File: src/rtl/png_line_ctrl.sv
`default_nettype none
// ============================================================================
// Module   : png_line_ctrl
// Desc     : Line-buffer sequencer for the PNG filter stage. Accepts a raster
//            pixel stream, reads the previous-row byte from a single-port
//            line buffer, writes the current byte back, and presents the
//            cur/up/left/upleft neighbourhood to the filter unit.
// Options  : PNG_LAST_ROW_SKIP_WR_EN - when defined, the last row of a frame
//            issues no buffer writes (the row is skipped in full, so the
//            buffer's wrap pointers stay aligned).
// Revision : 1.0 - initial release
// ============================================================================
module png_line_ctrl #(
    parameter int DATA_WD = 8,
    parameter int W_WD    = 13,
    parameter int H_WD    = 13
) (
    input  logic               clk,
    input  logic               rst,
    input  logic               start_i,
    input  logic [W_WD-1:0]    cfg_w_i,
    input  logic [H_WD-1:0]    cfg_h_i,
    input  logic               pix_val_i,
    input  logic [DATA_WD-1:0] pix_dat_i,
    output logic               pix_rdy_o,
    output logic               buf_wr_val_o,
    output logic [DATA_WD-1:0] buf_wr_dat_o,
    output logic               buf_rd_val_o,
    input  logic [DATA_WD-1:0] buf_rd_dat_i,
    output logic               flt_val_o,
    output logic [DATA_WD-1:0] flt_cur_o,
    output logic [DATA_WD-1:0] flt_up_o,
    output logic [DATA_WD-1:0] flt_left_o,
    output logic [DATA_WD-1:0] flt_upleft_o,
    output logic               flt_sol_o,
    output logic               flt_eol_o,
    output logic               flt_eof_o,
    output logic               busy_o,
    output logic               done_o
);

    // ------------------------------------------------------------------
    // State encoding
    // ------------------------------------------------------------------
    localparam logic [1:0] S_IDLE = 2'd0;
    localparam logic [1:0] S_ACPT = 2'd1;
    localparam logic [1:0] S_RD   = 2'd2;
    localparam logic [1:0] S_WR   = 2'd3;

    localparam logic [W_WD-1:0] C_W_ONE = W_WD'(1);
    localparam logic [H_WD-1:0] C_H_ONE = H_WD'(1);

    // ------------------------------------------------------------------
    // Registers and next-state values
    // ------------------------------------------------------------------
    logic [1:0]         state_q,      state_d;
    logic [W_WD-1:0]    cfg_w_q,      cfg_w_d;
    logic [H_WD-1:0]    cfg_h_q,      cfg_h_d;
    logic [W_WD-1:0]    x_q,          x_d;
    logic [H_WD-1:0]    y_q,          y_d;
    logic [DATA_WD-1:0] cur_q,        cur_d;
    logic               flt_val_q,    flt_val_d;
    logic [DATA_WD-1:0] flt_cur_q,    flt_cur_d;
    logic [DATA_WD-1:0] flt_up_q,     flt_up_d;
    logic [DATA_WD-1:0] flt_left_q,   flt_left_d;
    logic [DATA_WD-1:0] flt_upleft_q, flt_upleft_d;
    logic               flt_sol_q,    flt_sol_d;
    logic               flt_eol_q,    flt_eol_d;
    logic               flt_eof_q,    flt_eof_d;
    logic               done_q,       done_d;

    // ------------------------------------------------------------------
    // Position decode for the pixel currently in flight
    // ------------------------------------------------------------------
    logic w_cfg_zero;
    logic w_first_col;
    logic w_first_row;
    logic w_last_col;
    logic w_last_row;
    logic w_eof;

    assign w_cfg_zero  = (cfg_w_i == '0) || (cfg_h_i == '0);
    assign w_first_col = (x_q == '0);
    assign w_first_row = (y_q == '0);
    assign w_last_col  = (x_q == (cfg_w_q - C_W_ONE));
    assign w_last_row  = (y_q == (cfg_h_q - C_H_ONE));
    assign w_eof       = w_last_col && w_last_row;

    // State register
    always_ff @(posedge clk) begin
        if (rst) begin
            state_q <= S_IDLE;
        end else begin
            state_q <= state_d;
        end
    end

    // Next-state decode: row 0 has nothing above it, so it skips the read
    always_comb begin
        state_d = state_q;
        case (state_q)
            S_IDLE: begin
                if (start_i && !w_cfg_zero) begin
                    state_d = S_ACPT;
                end
            end
            S_ACPT: begin
                if (pix_val_i) begin
                    state_d = w_first_row ? S_WR : S_RD;
                end
            end
            S_RD: begin
                state_d = S_WR;
            end
            S_WR: begin
                state_d = w_eof ? S_IDLE : S_ACPT;
            end
            default: begin
                state_d = S_IDLE;
            end
        endcase
    end

    // Output decode: strobes are one-hot per state so read and write never overlap
    always_comb begin
        pix_rdy_o    = 1'b0;
        buf_rd_val_o = 1'b0;
        buf_wr_val_o = 1'b0;
        busy_o       = (state_q != S_IDLE);
        case (state_q)
            S_ACPT: pix_rdy_o    = 1'b1;
            S_RD:   buf_rd_val_o = 1'b1;
`ifdef PNG_LAST_ROW_SKIP_WR_EN
            // Nothing reads the last row back, so its write is dropped.
            S_WR:   buf_wr_val_o = !w_last_row;
`else
            S_WR:   buf_wr_val_o = 1'b1;
`endif
            default: begin
                pix_rdy_o    = 1'b0;
            end
        endcase
    end

    // Datapath next-state: config latch, pixel capture, neighbourhood and counters
    always_comb begin
        cfg_w_d      = cfg_w_q;
        cfg_h_d      = cfg_h_q;
        x_d          = x_q;
        y_d          = y_q;
        cur_d        = cur_q;
        flt_val_d    = 1'b0;
        flt_cur_d    = flt_cur_q;
        flt_up_d     = flt_up_q;
        flt_left_d   = flt_left_q;
        flt_upleft_d = flt_upleft_q;
        flt_sol_d    = flt_sol_q;
        flt_eol_d    = flt_eol_q;
        flt_eof_d    = flt_eof_q;
        done_d       = 1'b0;
        case (state_q)
            S_IDLE: begin
                if (start_i) begin
                    if (w_cfg_zero) begin
                        // Empty frame completes immediately.
                        done_d = 1'b1;
                    end else begin
                        cfg_w_d = cfg_w_i;
                        cfg_h_d = cfg_h_i;
                        x_d     = '0;
                        y_d     = '0;
                    end
                end
            end
            S_ACPT: begin
                if (pix_val_i) begin
                    cur_d = pix_dat_i;
                end
            end
            S_WR: begin
                flt_val_d    = 1'b1;
                flt_cur_d    = cur_q;
                // Read data is only meaningful if this pixel went through RD.
                flt_up_d     = w_first_row ? '0 : buf_rd_dat_i;
                // The previous neighbourhood still sits in the output
                // registers, so its cur/up become this pixel's left/upleft.
                flt_left_d   = w_first_col ? '0 : flt_cur_q;
                flt_upleft_d = (w_first_col || w_first_row) ? '0 : flt_up_q;
                flt_sol_d    = w_first_col;
                flt_eol_d    = w_last_col;
                flt_eof_d    = w_eof;
                if (w_last_col) begin
                    x_d = '0;
                    y_d = y_q + C_H_ONE;
                end else begin
                    x_d = x_q + C_W_ONE;
                end
                if (w_eof) begin
                    done_d = 1'b1;
                end
            end
            default: begin
                cur_d = cur_q;
            end
        endcase
    end

    // Datapath registers
    always_ff @(posedge clk) begin
        if (rst) begin
            cfg_w_q      <= '0;
            cfg_h_q      <= '0;
            x_q          <= '0;
            y_q          <= '0;
            cur_q        <= '0;
            flt_val_q    <= 1'b0;
            flt_cur_q    <= '0;
            flt_up_q     <= '0;
            flt_left_q   <= '0;
            flt_upleft_q <= '0;
            flt_sol_q    <= 1'b0;
            flt_eol_q    <= 1'b0;
            flt_eof_q    <= 1'b0;
            done_q       <= 1'b0;
        end else begin
            cfg_w_q      <= cfg_w_d;
            cfg_h_q      <= cfg_h_d;
            x_q          <= x_d;
            y_q          <= y_d;
            cur_q        <= cur_d;
            flt_val_q    <= flt_val_d;
            flt_cur_q    <= flt_cur_d;
            flt_up_q     <= flt_up_d;
            flt_left_q   <= flt_left_d;
            flt_upleft_q <= flt_upleft_d;
            flt_sol_q    <= flt_sol_d;
            flt_eol_q    <= flt_eol_d;
            flt_eof_q    <= flt_eof_d;
            done_q       <= done_d;
        end
    end

    assign buf_wr_dat_o = cur_q;
    assign flt_val_o    = flt_val_q;
    assign flt_cur_o    = flt_cur_q;
    assign flt_up_o     = flt_up_q;
    assign flt_left_o   = flt_left_q;
    assign flt_upleft_o = flt_upleft_q;
    assign flt_sol_o    = flt_sol_q;
    assign flt_eol_o    = flt_eol_q;
    assign flt_eof_o    = flt_eof_q;
    assign done_o       = done_q;

endmodule
`default_nettype wire

File: config.mk
export PLATFORM = asap7
export DESIGN_NAME = png_line_ctrl
export DESIGN_NICKNAME = d
export VERILOG_FILES = /design/src/rtl/png_line_ctrl.sv
export SDC_FILE = /design/constraint.sdc
export NUM_CORES = 1
export LEC_CHECK = 0
export BUFFER_PORTS_ARGS = -buffer_cell BUFx2_ASAP7_75t_R
export CORE_ASPECT_RATIO = 2
export CORE_UTILIZATION = 55
export CORNER = BC
export CTS_BUF_LIST = BUFx2_ASAP7_75t_R
export CTS_CLUSTER_SIZE = 25
export DETAILED_ROUTE_END_ITERATION = 16
export GPL_ROUTABILITY_DRIVEN = 0
export PLACE_DENSITY = 0.79
export SYNTH_ARGS = -nofsm -noshare
export SYNTH_HDL_FRONTEND = slang
export SYNTH_SLANG_ARGS = --single-unit
export TNS_END_PERCENT = 1
File: constraint.sdc
# times in ps, capacitances in fF
create_clock -name clk -period 380 [get_ports clk]
set_input_delay 38 -clock clk [delete_from_list [all_inputs] [get_ports clk]]
set_output_delay 38 -clock clk [all_outputs]
set_load 1 [all_outputs]
==> impl_metrics.yaml, run 1 <==
sta:
  rsz0062_at_grt: "no"
  fin_crit_sh_pct: 84.48
  timing_hold_violations_final: 0
  final.setup_skew_ps: 5.477
  worst_slew_pin_slew_ps: 134.2
  fin_crit_ps: 321.0
  slew_headroom_pct: 58.05
  holdWs_ps: 4.916
  setup_viol: 0
  setup_tns_ps: 0
  fmax_mhz: 3115
  slew_viol_final: 0
final_layout:
  layout-drive-gt1-share_pct: 40.53
  multi_input_area_um2: 42.72
  nFillCells: 770
  fin_nets: 764
  antenna_cells: 0
  regArea_um2: 28.87
  syn_to_final_growth_pct: 14.92
worst_setup_path:
  critPathSlowestCell: "INVx1"
  arrival_ps: 283
  crit_chain: "OR2x2 > INVx1 > BUFx6f > BUFx2"
  slowest_delay_ps: 67
  startpoint_type: "flip-flop"
  cp-end-kind: "output port"
  r2r_cells: 7
  required_ps: 342
  crit_type: "reg2out"
  critPathMaxFanout: 23
  crit_buf_inv: 3
  r2r-start: "cfg_w_q[1]"
  worstSetupPathDepth: 4
  cp-endpoint: "buf_wr_val_o"
  r2r-end: "y_q[9]"
  critPathLaunch: "state_q[1]"
  ff2ff_setup_slack_ps: 79
  critical_path.top_delay_family: "buffers and inverters"
floorplanning:
  fp-row-count: 62
  fp.dieArea_um2: 196.9
  coreArea_um2: 140.1
  start_util_pct: 55.87
  dieWidth_um: 10.44
  die_height_um: 18.87
  ios: 95
yosys:
  synth_cell_types: 38
  synth_top_area_share_pct: 36.88
  yosys-top-cells-area: "DFFHQNx1 37%, OA211x2 7.2%, NAND2x1 5.4%, INVx1 4.6%, XNOR2x2 4.1%"
  ys_async_sr_fraction_pct: 0
  synth_warnings: 1
  synth_commonest_cells: "99 x DFFHQNx1, 83 x INVx1, 48 x NAND2x1, 48 x OA211x2"
  synth_fp_nets: 665
  synth_area_per_cell_um2: 0.1265
  netlist_area_um2: 78.28
  synth_top_cell_by_area: "DFFHQNx1"
  yosysSeqAreaShare_pct: 36.88
  yosys.cell_count.top_type: "DFFHQNx1"
  ys.flop_type: "DFFHQNx1"
  syn-instance-count: 619
  ys_seq_elements: 99
hold_path:
  hold_class: "in2reg"
run_status:
  status: "finished clean"
cts:
  postCtsSetupRepairBufs: 0
  cts_tree: "done"
  cts_buffer_depth: 2
  cts_buffers: 9
  htree_levels: 3
  clkTransAtPathRegs_ps: 38
  clockRootBuffer: "BUFx2"
  cts.sinks: 99
  worstSkewPairLatency_ps: 53
  holdBufCountCts: 3
  cts_resized: 0
power:
  power.density_nw_per_um2: 8973
  leakage_nw: 55.91
  ir_drop_v: 0.002944
global_route:
  gr-usage-m4_pct: 2.191
  track_usage_pct: 9.554
  grt_pass1_vias: 5428
  grt_use_m2_pct: 18.66
  grt_max_degree: 35
  busiest_layer: "M3"
  grt_pass1_wl_mm: 2.477
  gr-total-overflow: 0
  grtUsagem3_pct: 21.21
placement:
  place_hpwl_mm: 1.143
  port_buffers: 94
routing:
  drtIter0Drc: 119
  viasPerCell: 6.849
  drcViolationCount: 0
  wl_per_cell_um: 1.815
  vias: 5801
  firstDrtPassIters: 4
  wl_mm: 1.537
  ant_nets: 0
job:
  drv_cap: 0
worst min path at each step:
| stage | startpoint | end | cells after the start |
|---|---|---|---|
| final | cfg_h_i[8] | cfg_h_q[8] | 2 |
| after global routing | cfg_w_i[0] | cfg_w_q[0] | 2 |
| after CTS | pix_dat_i[6] | buf_wr_dat_o[6] | 2 |
| after detailed placement | flt_upleft_o[1] | flt_upleft_o[1] | 2 |
| after global placement | flt_upleft_o[7] | flt_upleft_o[7] | 2 |
| after floorplan | flt_eol_o | flt_eol_o | 2 |
per-layer routing:
metal | routed length, µm | vias to the layer above
M1 | - | 2339
M2 | 534 | 3084
M3 | 831 | 290
M4 | 94 | 88
M5 | 76 | 0
M6 | 0 | 0
M7 | 0 | -
layout make-up:
class | instances | share of cell area [%]
multi-input cells | 398 | 47.49
well taps | 124 | 4.019
repair buffers | 127 | 10.47
clock inverters | 7 | 1.167
flip-flops and latches | 99 | 32.09
clock buffers | 9 | 0.7293
inverters | 83 | 4.036
registers in the layout, indices dropped and copies added (netlist names):
name          flops
flt_eof_o         1
x_q              13
done_o            1
flt_left_o        8
flt_sol_o         1
flt_up_o          8
flt_eol_o         1
state_q           2
flt_cur_o         8
cfg_w_q          13
flt_upleft_o      8
buf_wr_dat_o      8
cfg_h_q          13
y_q              13
flt_val_o         1
where the power goes:
part / total [mW] / leakage [nW] / internal (mW) / switching, mW
sequential: 0.431 / 16.2 / 0.411 / 0.0195
clock: 0.195 / 0.862 / 0.0467 / 0.148
combinational: 0.182 / 38.8 / 0.101 / 0.0809
kinds of logic after synthesis:
kind of cell	count (synthesis)	synth area share [%]
buf+inv	122	8.549
compound gates	135	20.47
flops	99	36.88
xor+xnor	33	6.761
simple gates	230	27.34
cell usage in the layout (no fill, tap or decap), types with 7 or more instances in the layout:
cell type	instances
OR3x1	36
OAI21x1	8
AND4x1	17
BUFx2	129
XOR2x2	13
NAND2x1	48
AND3x1	26
DFFHQNx1	99
AO21x1	22
XNOR2x2	20
OR2x2	8
OA21x2	18
OR4x1	19
OA211x2	48
AND2x2	28
NOR2x1	30
OAI22x1	17
INVx1	83
AOI21x1	7
metrics by stage:
| step | std cells | power, mW | utilization (%) | worst slack (ps) | instance area, µm² |
|---|---|---|---|---|---|
| 5_1_grt | 847 | 0.8301 | 64.20 | 46.87 | 89.96 |
| 3_5_place_dp | 805 | 0.6208 | 61.63 | 79.16 | 86.36 |
| 6_report | 847 | 0.8072 | 64.20 | 58.98 | 89.96 |
| 3_3_place_gp | 805 | 0.6189 | 61.63 | 80.36 | 86.36 |
| 2_1_floorplan | 619 | 0.5942 | - | 110.2 | 78.28 |
| 4_1_cts | 824 | 0.8030 | 63.01 | 58.21 | 88.28 |
No activity file was read; power rests on OpenSTA's default activity.
==> run 2: changes to the inputs <==
CORE_UTILIZATION = 53   (was 55)
clock period = 265 ps   (was 380 ps; I/O delays follow)
==> run 2 against run 1 <==
  * The flow now finishes with violations (negative setup slack)
  * Non-clock buffer count grew 77
  * Wire length grew 8.5%
  * Critical path depth rose by 4
  * Cell area rose by 7.2%
  * Combinational power up 66%
  * Global-route usage rose by 0.31 points
  * Worst hold slack lost 1.5 ps
  * First-iteration DRC count down 1.7%
  * Utilization rose by 2.3 points
  * Critical endpoint is now y_q[0]
  * Largest power group unchanged
  * Highest routed layer unchanged
==> impl_metrics.yaml, run 2 (synthesized netlist as in run 1, its figures left out) <==
worst_setup_path:
  cp-end-kind: "flip-flop"
  critPathMaxFanout: 6
  crit_type: "reg2reg"
  arrival_ps: 308
  startpoint_type: "flip-flop"
  required_ps: 307
power:
  ir_drop_v: 0.004749
  power.density_nw_per_um2: 12430
  leakage_nw: 63.44
floorplanning:
  dieWidth_um: 10.59
  fp-row-count: 63
  coreArea_um2: 145.1
  start_util_pct: 53.94
  die_height_um: 19.19
  ios: 95
  fp.dieArea_um2: 203.2
final_layout:
  final_cell_mix: "164 x BUFx2, 98 x DFFHQNx1, 82 x INVx1"
  post-route-util_pct: 66.48
  nFillCells: 759
  layout-drive-gt1-share_pct: 46.75
  layout.cells.non_filler: 926
  fin_nets: 841
  layout_commonest_cell: "BUFx2"
  syn_to_final_growth_pct: 23.24
  antenna_cells: 0
sta:
  setup_viol: 1
  layout_setup_ws_ps: -0.2832
  slew_headroom_pct: 70.71
  rsz0062_at_grt: "yes"
  setup_tns_ps: -0.2832
  slew_viol_final: 0
  fmax_mhz: 3770
  fin_crit_sh_pct: 100.1
  worst_slew_pin_slew_ps: 93.72
  timing_hold_violations_final: 0
  fin_crit_ps: 265.3
  final.setup_skew_ps: 6.029
cts:
  clkTransAtPathRegs_ps: 39
  worstSkewPairLatency_ps: 54
  cts_buffers: 9
  cts_buffer_depth: 2
  cts_tree: "done"
  htree_levels: 3
  cts.sinks: 99
  clockRootBuffer: "BUFx2"
hold_path:
  hold_class: "in2reg"
placement:
  port_buffers: 94
  place_ws_ps: -0.5101
  place_hpwl_mm: 1.254
  dp.cells: 845
routing:
  wl_per_cell_um: 1.800
  vias: 6133
  firstDrtPassIters: 4
  drcViolationCount: 0
  ant_nets: 0
  viasPerCell: 6.623
  drtIter0Drc: 117
  wl_mm: 1.667
job:
  drv_cap: 0
global_route:
  gr-total-overflow: 0
  grt_max_degree: 34
  grt_pass1_wl_mm: 2.607
  grt_pass1_vias: 5829
  track_usage_pct: 9.862
run_status:
  status: "finished with violations"
  violations: "negative setup slack"
[run 2: layer usage]
layer / routed length (µm) / global-route usage (%)
M6: 0 / 0
M7: 0 / 0
M3: 969 / 24.13
M5: 51 / 3.116
M2: 530 / 17.59
M4: 116 / 2.307
[run 2: path summary, 6_finish.rpt]
check / from / endpoint / slack, ps / depth (start not counted)
max: cfg_w_q[3] / y_q[0] / -0.3 / 8
min: cfg_h_i[7] / cfg_h_q[7] / 3 / 3
max reg2reg: cfg_w_q[3] / y_q[0] / -0.3 / 8
min reg2reg: flt_left_o[6] / flt_left_o[6] / 49 / 2
[run 2: area by class of cell]
cell class | instances | area (µm²) | area share, %
Inverter | 83 | 3.645 | 3.778
Multi-Input combinational cell | 398 | 42.91 | 44.48
Clock inverter | 6 | 0.8019 | 0.8312
Sequential cell | 99 | 28.88 | 29.94
Timing Repair Buffer | 204 | 15.83 | 16.41
Tap cell | 126 | 3.674 | 3.808
Clock buffer | 10 | 0.7290 | 0.7556
[run 2: what timing repair did]
item | in CTS | in global routing
hold endpoints to repair | 36 | 24
gates resized for setup | 0 | 2
setup buffers | 5 | 0
endpoints found under the setup margin | 4 | 8
hold buffers | 36 | 24
cloned | 0 | 0
pin swaps | 3 | 3
[run 2: power by group]
part | internal [mW] | switching [mW]
Clock | 0.0716 | 0.213
Sequential | 0.590 | 0.0214
Combinational | 0.171 | 0.132
Total | 0.832 | 0.367
[run 2: stage by stage]
stage / power [mW] / hold WS, ps / area [µm²]
2_1_floorplan: 0.8535 / 37.17 / 78.47
3_3_place_gp: 0.9052 / 47.52 / 90.10
3_5_place_dp: 0.9094 / 47.81 / 90.10
4_1_cts: 1.191 / 0.1199 / 94.70
5_1_grt: 1.229 / 0.009132 / 96.48
6_report: 1.199 / 3.435 / 96.48
[run 2: critical path, stage by stage (launching register included)]
cell and delay (ps):
DFFHQNx1 52, AND4x2 37, AND5x1 35, AOI21x1 8
AO221x2 31, OR4x1 37, BUFx6f 21, OR3x2 26
OAI21x1 6
==> run 3: changes to the inputs <==
ABC_AREA = 1   (was default)
CORE_UTILIZATION = 54   (was 53)
PLACE_DENSITY = 0.8   (was 0.79)
SETUP_SLACK_MARGIN = 50.0   (was default)
==> run 3 against run 2 <==
  * The flow now finishes without violations
  * Critical endpoint is now x_q[6]
  * Sequential power increased by 1%
  * Via count increased by 8.9%
  * Worst setup slack improved by 1.6 ps
  * Register-to-register slack improved by 2 ps
  * Utilization decreased by 0.23 points
  * Critical path depth increased by 5
  * First-iteration DRC count decreased by 47%
  * Clock skew increased by 0.21 ps
  * Combinational power increased by 46%
  * Area after synthesis increased by 14%
  * Die area increased by 10%
==> impl_metrics.yaml, run 3 <==
placement:
  dp.cells: 942
  port_buffers: 94
  place_hpwl_mm: 1.463
  place_ws_ps: -6.582
worst_setup_path:
  startpoint_type: "flip-flop"
  critPathSlowestCell: "DFFHQNx1"
  crit_chain: "NAND2x2 > NOR2x2 > NAND2x2 > NOR2x2 > NAND2x2 > NOR2x1 > XOR2x2 > NOR3x2 > NAND2x2 > NAND2x2 > INVx5 > NAND2x1 > AOI21x1"
  cp-end-kind: "flip-flop"
  slowest_delay_ps: 49
  critical_path.top_delay_family: "simple AND/OR/NAND/NOR gates"
  arrival_ps: 305
  cp_common_cell: "NAND2x2"
  crit_buf_inv: 1
  critPathMaxFanout: 7
  crit_type: "reg2reg"
  required_ps: 306
yosys:
  synth_top_cell_by_area: "DFFHQNx1"
  synth_commonest_cells: "110 x INVx1, 99 x DFFHQNx1, 80 x NAND2x1, 52 x NOR2x1, 50 x OA21x2"
  synth_warnings: 1
  netlist_area_um2: 89.13
  synth_area_per_cell_um2: 0.1241
  syn-instance-count: 718
  yosysSeqAreaShare_pct: 32.39
  synth_top_area_share_pct: 32.39
  ys_seq_elements: 99
  synth_fp_nets: 764
  ys.flop_type: "DFFHQNx1"
  synth_cell_types: 38
  ys_async_sr_fraction_pct: 0
  yosys-top-cells-area: "DFFHQNx1 32%, NAND2x1 7.9%, OA21x2 5.7%, INVx1 5.4%, AOI21x1 5.2%"
  yosys.cell_count.top_type: "INVx1"
cts:
  cts.sinks: 99
  clkTransAtPathRegs_ps: 38
  worstSkewPairLatency_ps: 53
  cts_buffers: 9
  clockRootBuffer: "BUFx2"
  htree_levels: 3
  cts_tree: "done"
  cts_buffer_depth: 2
floorplanning:
  ios: 95
  coreArea_um2: 160.7
  start_util_pct: 55.46
  die_height_um: 20.17
  fp.dieArea_um2: 223.5
  fp-row-count: 66
  dieWidth_um: 11.08
routing:
  m2_length_um: 567
  wl_m3_mm: 1.175
  wl_per_cell_um: 1.910
  firstDrtPassIters: 3
  viasPerCell: 6.591
  vias: 6677
  ant_nets: 0
  drtIter0Drc: 62
  wl_mm: 1.935
  wl_m4_um: 107
  drcViolationCount: 0
sta:
  slew_viol_final: 0
  fmax_mhz: 3793
  final.setup_skew_ps: 6.235
  timing_hold_violations_final: 0
  fin_crit_sh_pct: 99.50
  setup_viol: 0
  setup_tns_ps: 0
  fin_crit_ps: 263.7
  rsz0062_at_grt: "yes"
  layout_setup_ws_ps: 1.335
  slew_headroom_pct: 71.26
  worst_slew_pin_slew_ps: 91.98
global_route:
  grt_max_degree: 32
  gr-total-overflow: 0
  grt_pass1_vias: 6573
  track_usage_pct: 10.59
  grt_pass1_wl_mm: 3.051
final_layout:
  layout_commonest_cell: "BUFx2"
  final_cell_mix: "148 x BUFx2, 108 x INVx1, 97 x DFFHQNx1"
  syn_to_final_growth_pct: 19.45
  layout-drive-gt1-share_pct: 42.34
  fin_nets: 922
  antenna_cells: 0
  layout.cells.non_filler: 1013
power:
  leakage_nw: 69.72
  power.density_nw_per_um2: 12620
  ir_drop_v: 0.003645
run_status:
  status: "finished clean"
job:
  drv_cap: 0
hold_path:
  hold_class: "in2reg"
## run 3: changes by cell type in the layout (fill, tap and decap cells not counted), sizes merged, moves of 17 or more
| cell | change |
|---|---|
| NOR2 | +27 |
| BUF | -21 |
| NAND3 | +28 |
| INV | +31 |
| OAI22 | -17 |
| OA21 | +32 |
| OR3 | -37 |
| OAI21 | +23 |
| OA211 | -18 |
| AOI21 | +33 |
| NAND2 | +39 |
## run 3: cell type report
type	count	area [µm²]
Fill cell	805	54.24
Multi-Input combinational cell	469	52.56
Sequential cell	99	28.90
Timing Repair Buffer	183	14.49
Inverter	113	5.074
Tap cell	132	3.849
Clock inverter	6	0.7873
Clock buffer	10	0.7290
Timing Repair inverter	1	0.07290
## run 3: cells by family after synthesis
group | share of synthesized area (%)
XOR/XNOR | 6.314
flip-flops | 32.39
AO/OA/AOI/OAI | 23.00
buffers and inverters | 9.390
AND/OR/NAND/NOR | 28.91
## run 3: layer usage
layer | up-vias | part of all wire (%) | GRT usage, %
M1 | 2660 | - | -
M2 | 3604 | 29 | 17.41
M3 | 322 | 61 | 26.65
M4 | 91 | 5.5 | 2.253
M5 | 0 | 4.4 | 3.945
M6 | 0 | 0 | 0
M7 | - | 0 | 0
## run 3: per-stage QoR
| step | instance area [µm²] | power, mW | hold WS, ps | util, % |
|---|---|---|---|---|
| after floorplan | 89.26 | 0.9694 | 29.08 | - |
| after global placement | 100.2 | 1.038 | 42.56 | 62.32 |
| after detailed placement | 100.2 | 1.044 | 42.35 | 62.32 |
| after CTS | 105.7 | 1.335 | 1.299 | 65.80 |
| after global routing | 106.5 | 1.376 | 0.07972 | 66.25 |
| final | 106.5 | 1.343 | 3.991 | 66.25 |
## run 3: final timing paths
kind	cells past startpoint	slack, ps	start	to
min	3	4	cfg_w_i[1]	cfg_w_q[1]
max	13	1	cfg_w_q[3]	x_q[6]
max reg2reg	13	1	cfg_w_q[3]	x_q[6]
min reg2reg	1	46	flt_eol_o	flt_eol_o
## run 3: worst register-to-register path: cells and delay by family, from the launching register on
kind,cells,stage delay [ps]
AO/OA/AOI/OAI,1,9
XOR/XNOR,1,29
buffers and inverters,1,14
flip-flops,1,49
AND/OR/NAND/NOR,10,151
## run 3: repair_timing
action	4_1_cts	5_1_grt
setup endpoints to repair	48	67
setup buffers	6	2
hold buffers	40	4
pin swaps	37	19
gates cloned	3	0
gates resized for setup	7	6
hold endpoints to repair	27	4
## run 3: report_power, final
part	leakage (nW)	internal, mW	switching, mW
Clock	0.888	0.0707	0.213
Sequential	16.3	0.598	0.0197
Combinational	52.5	0.203	0.239
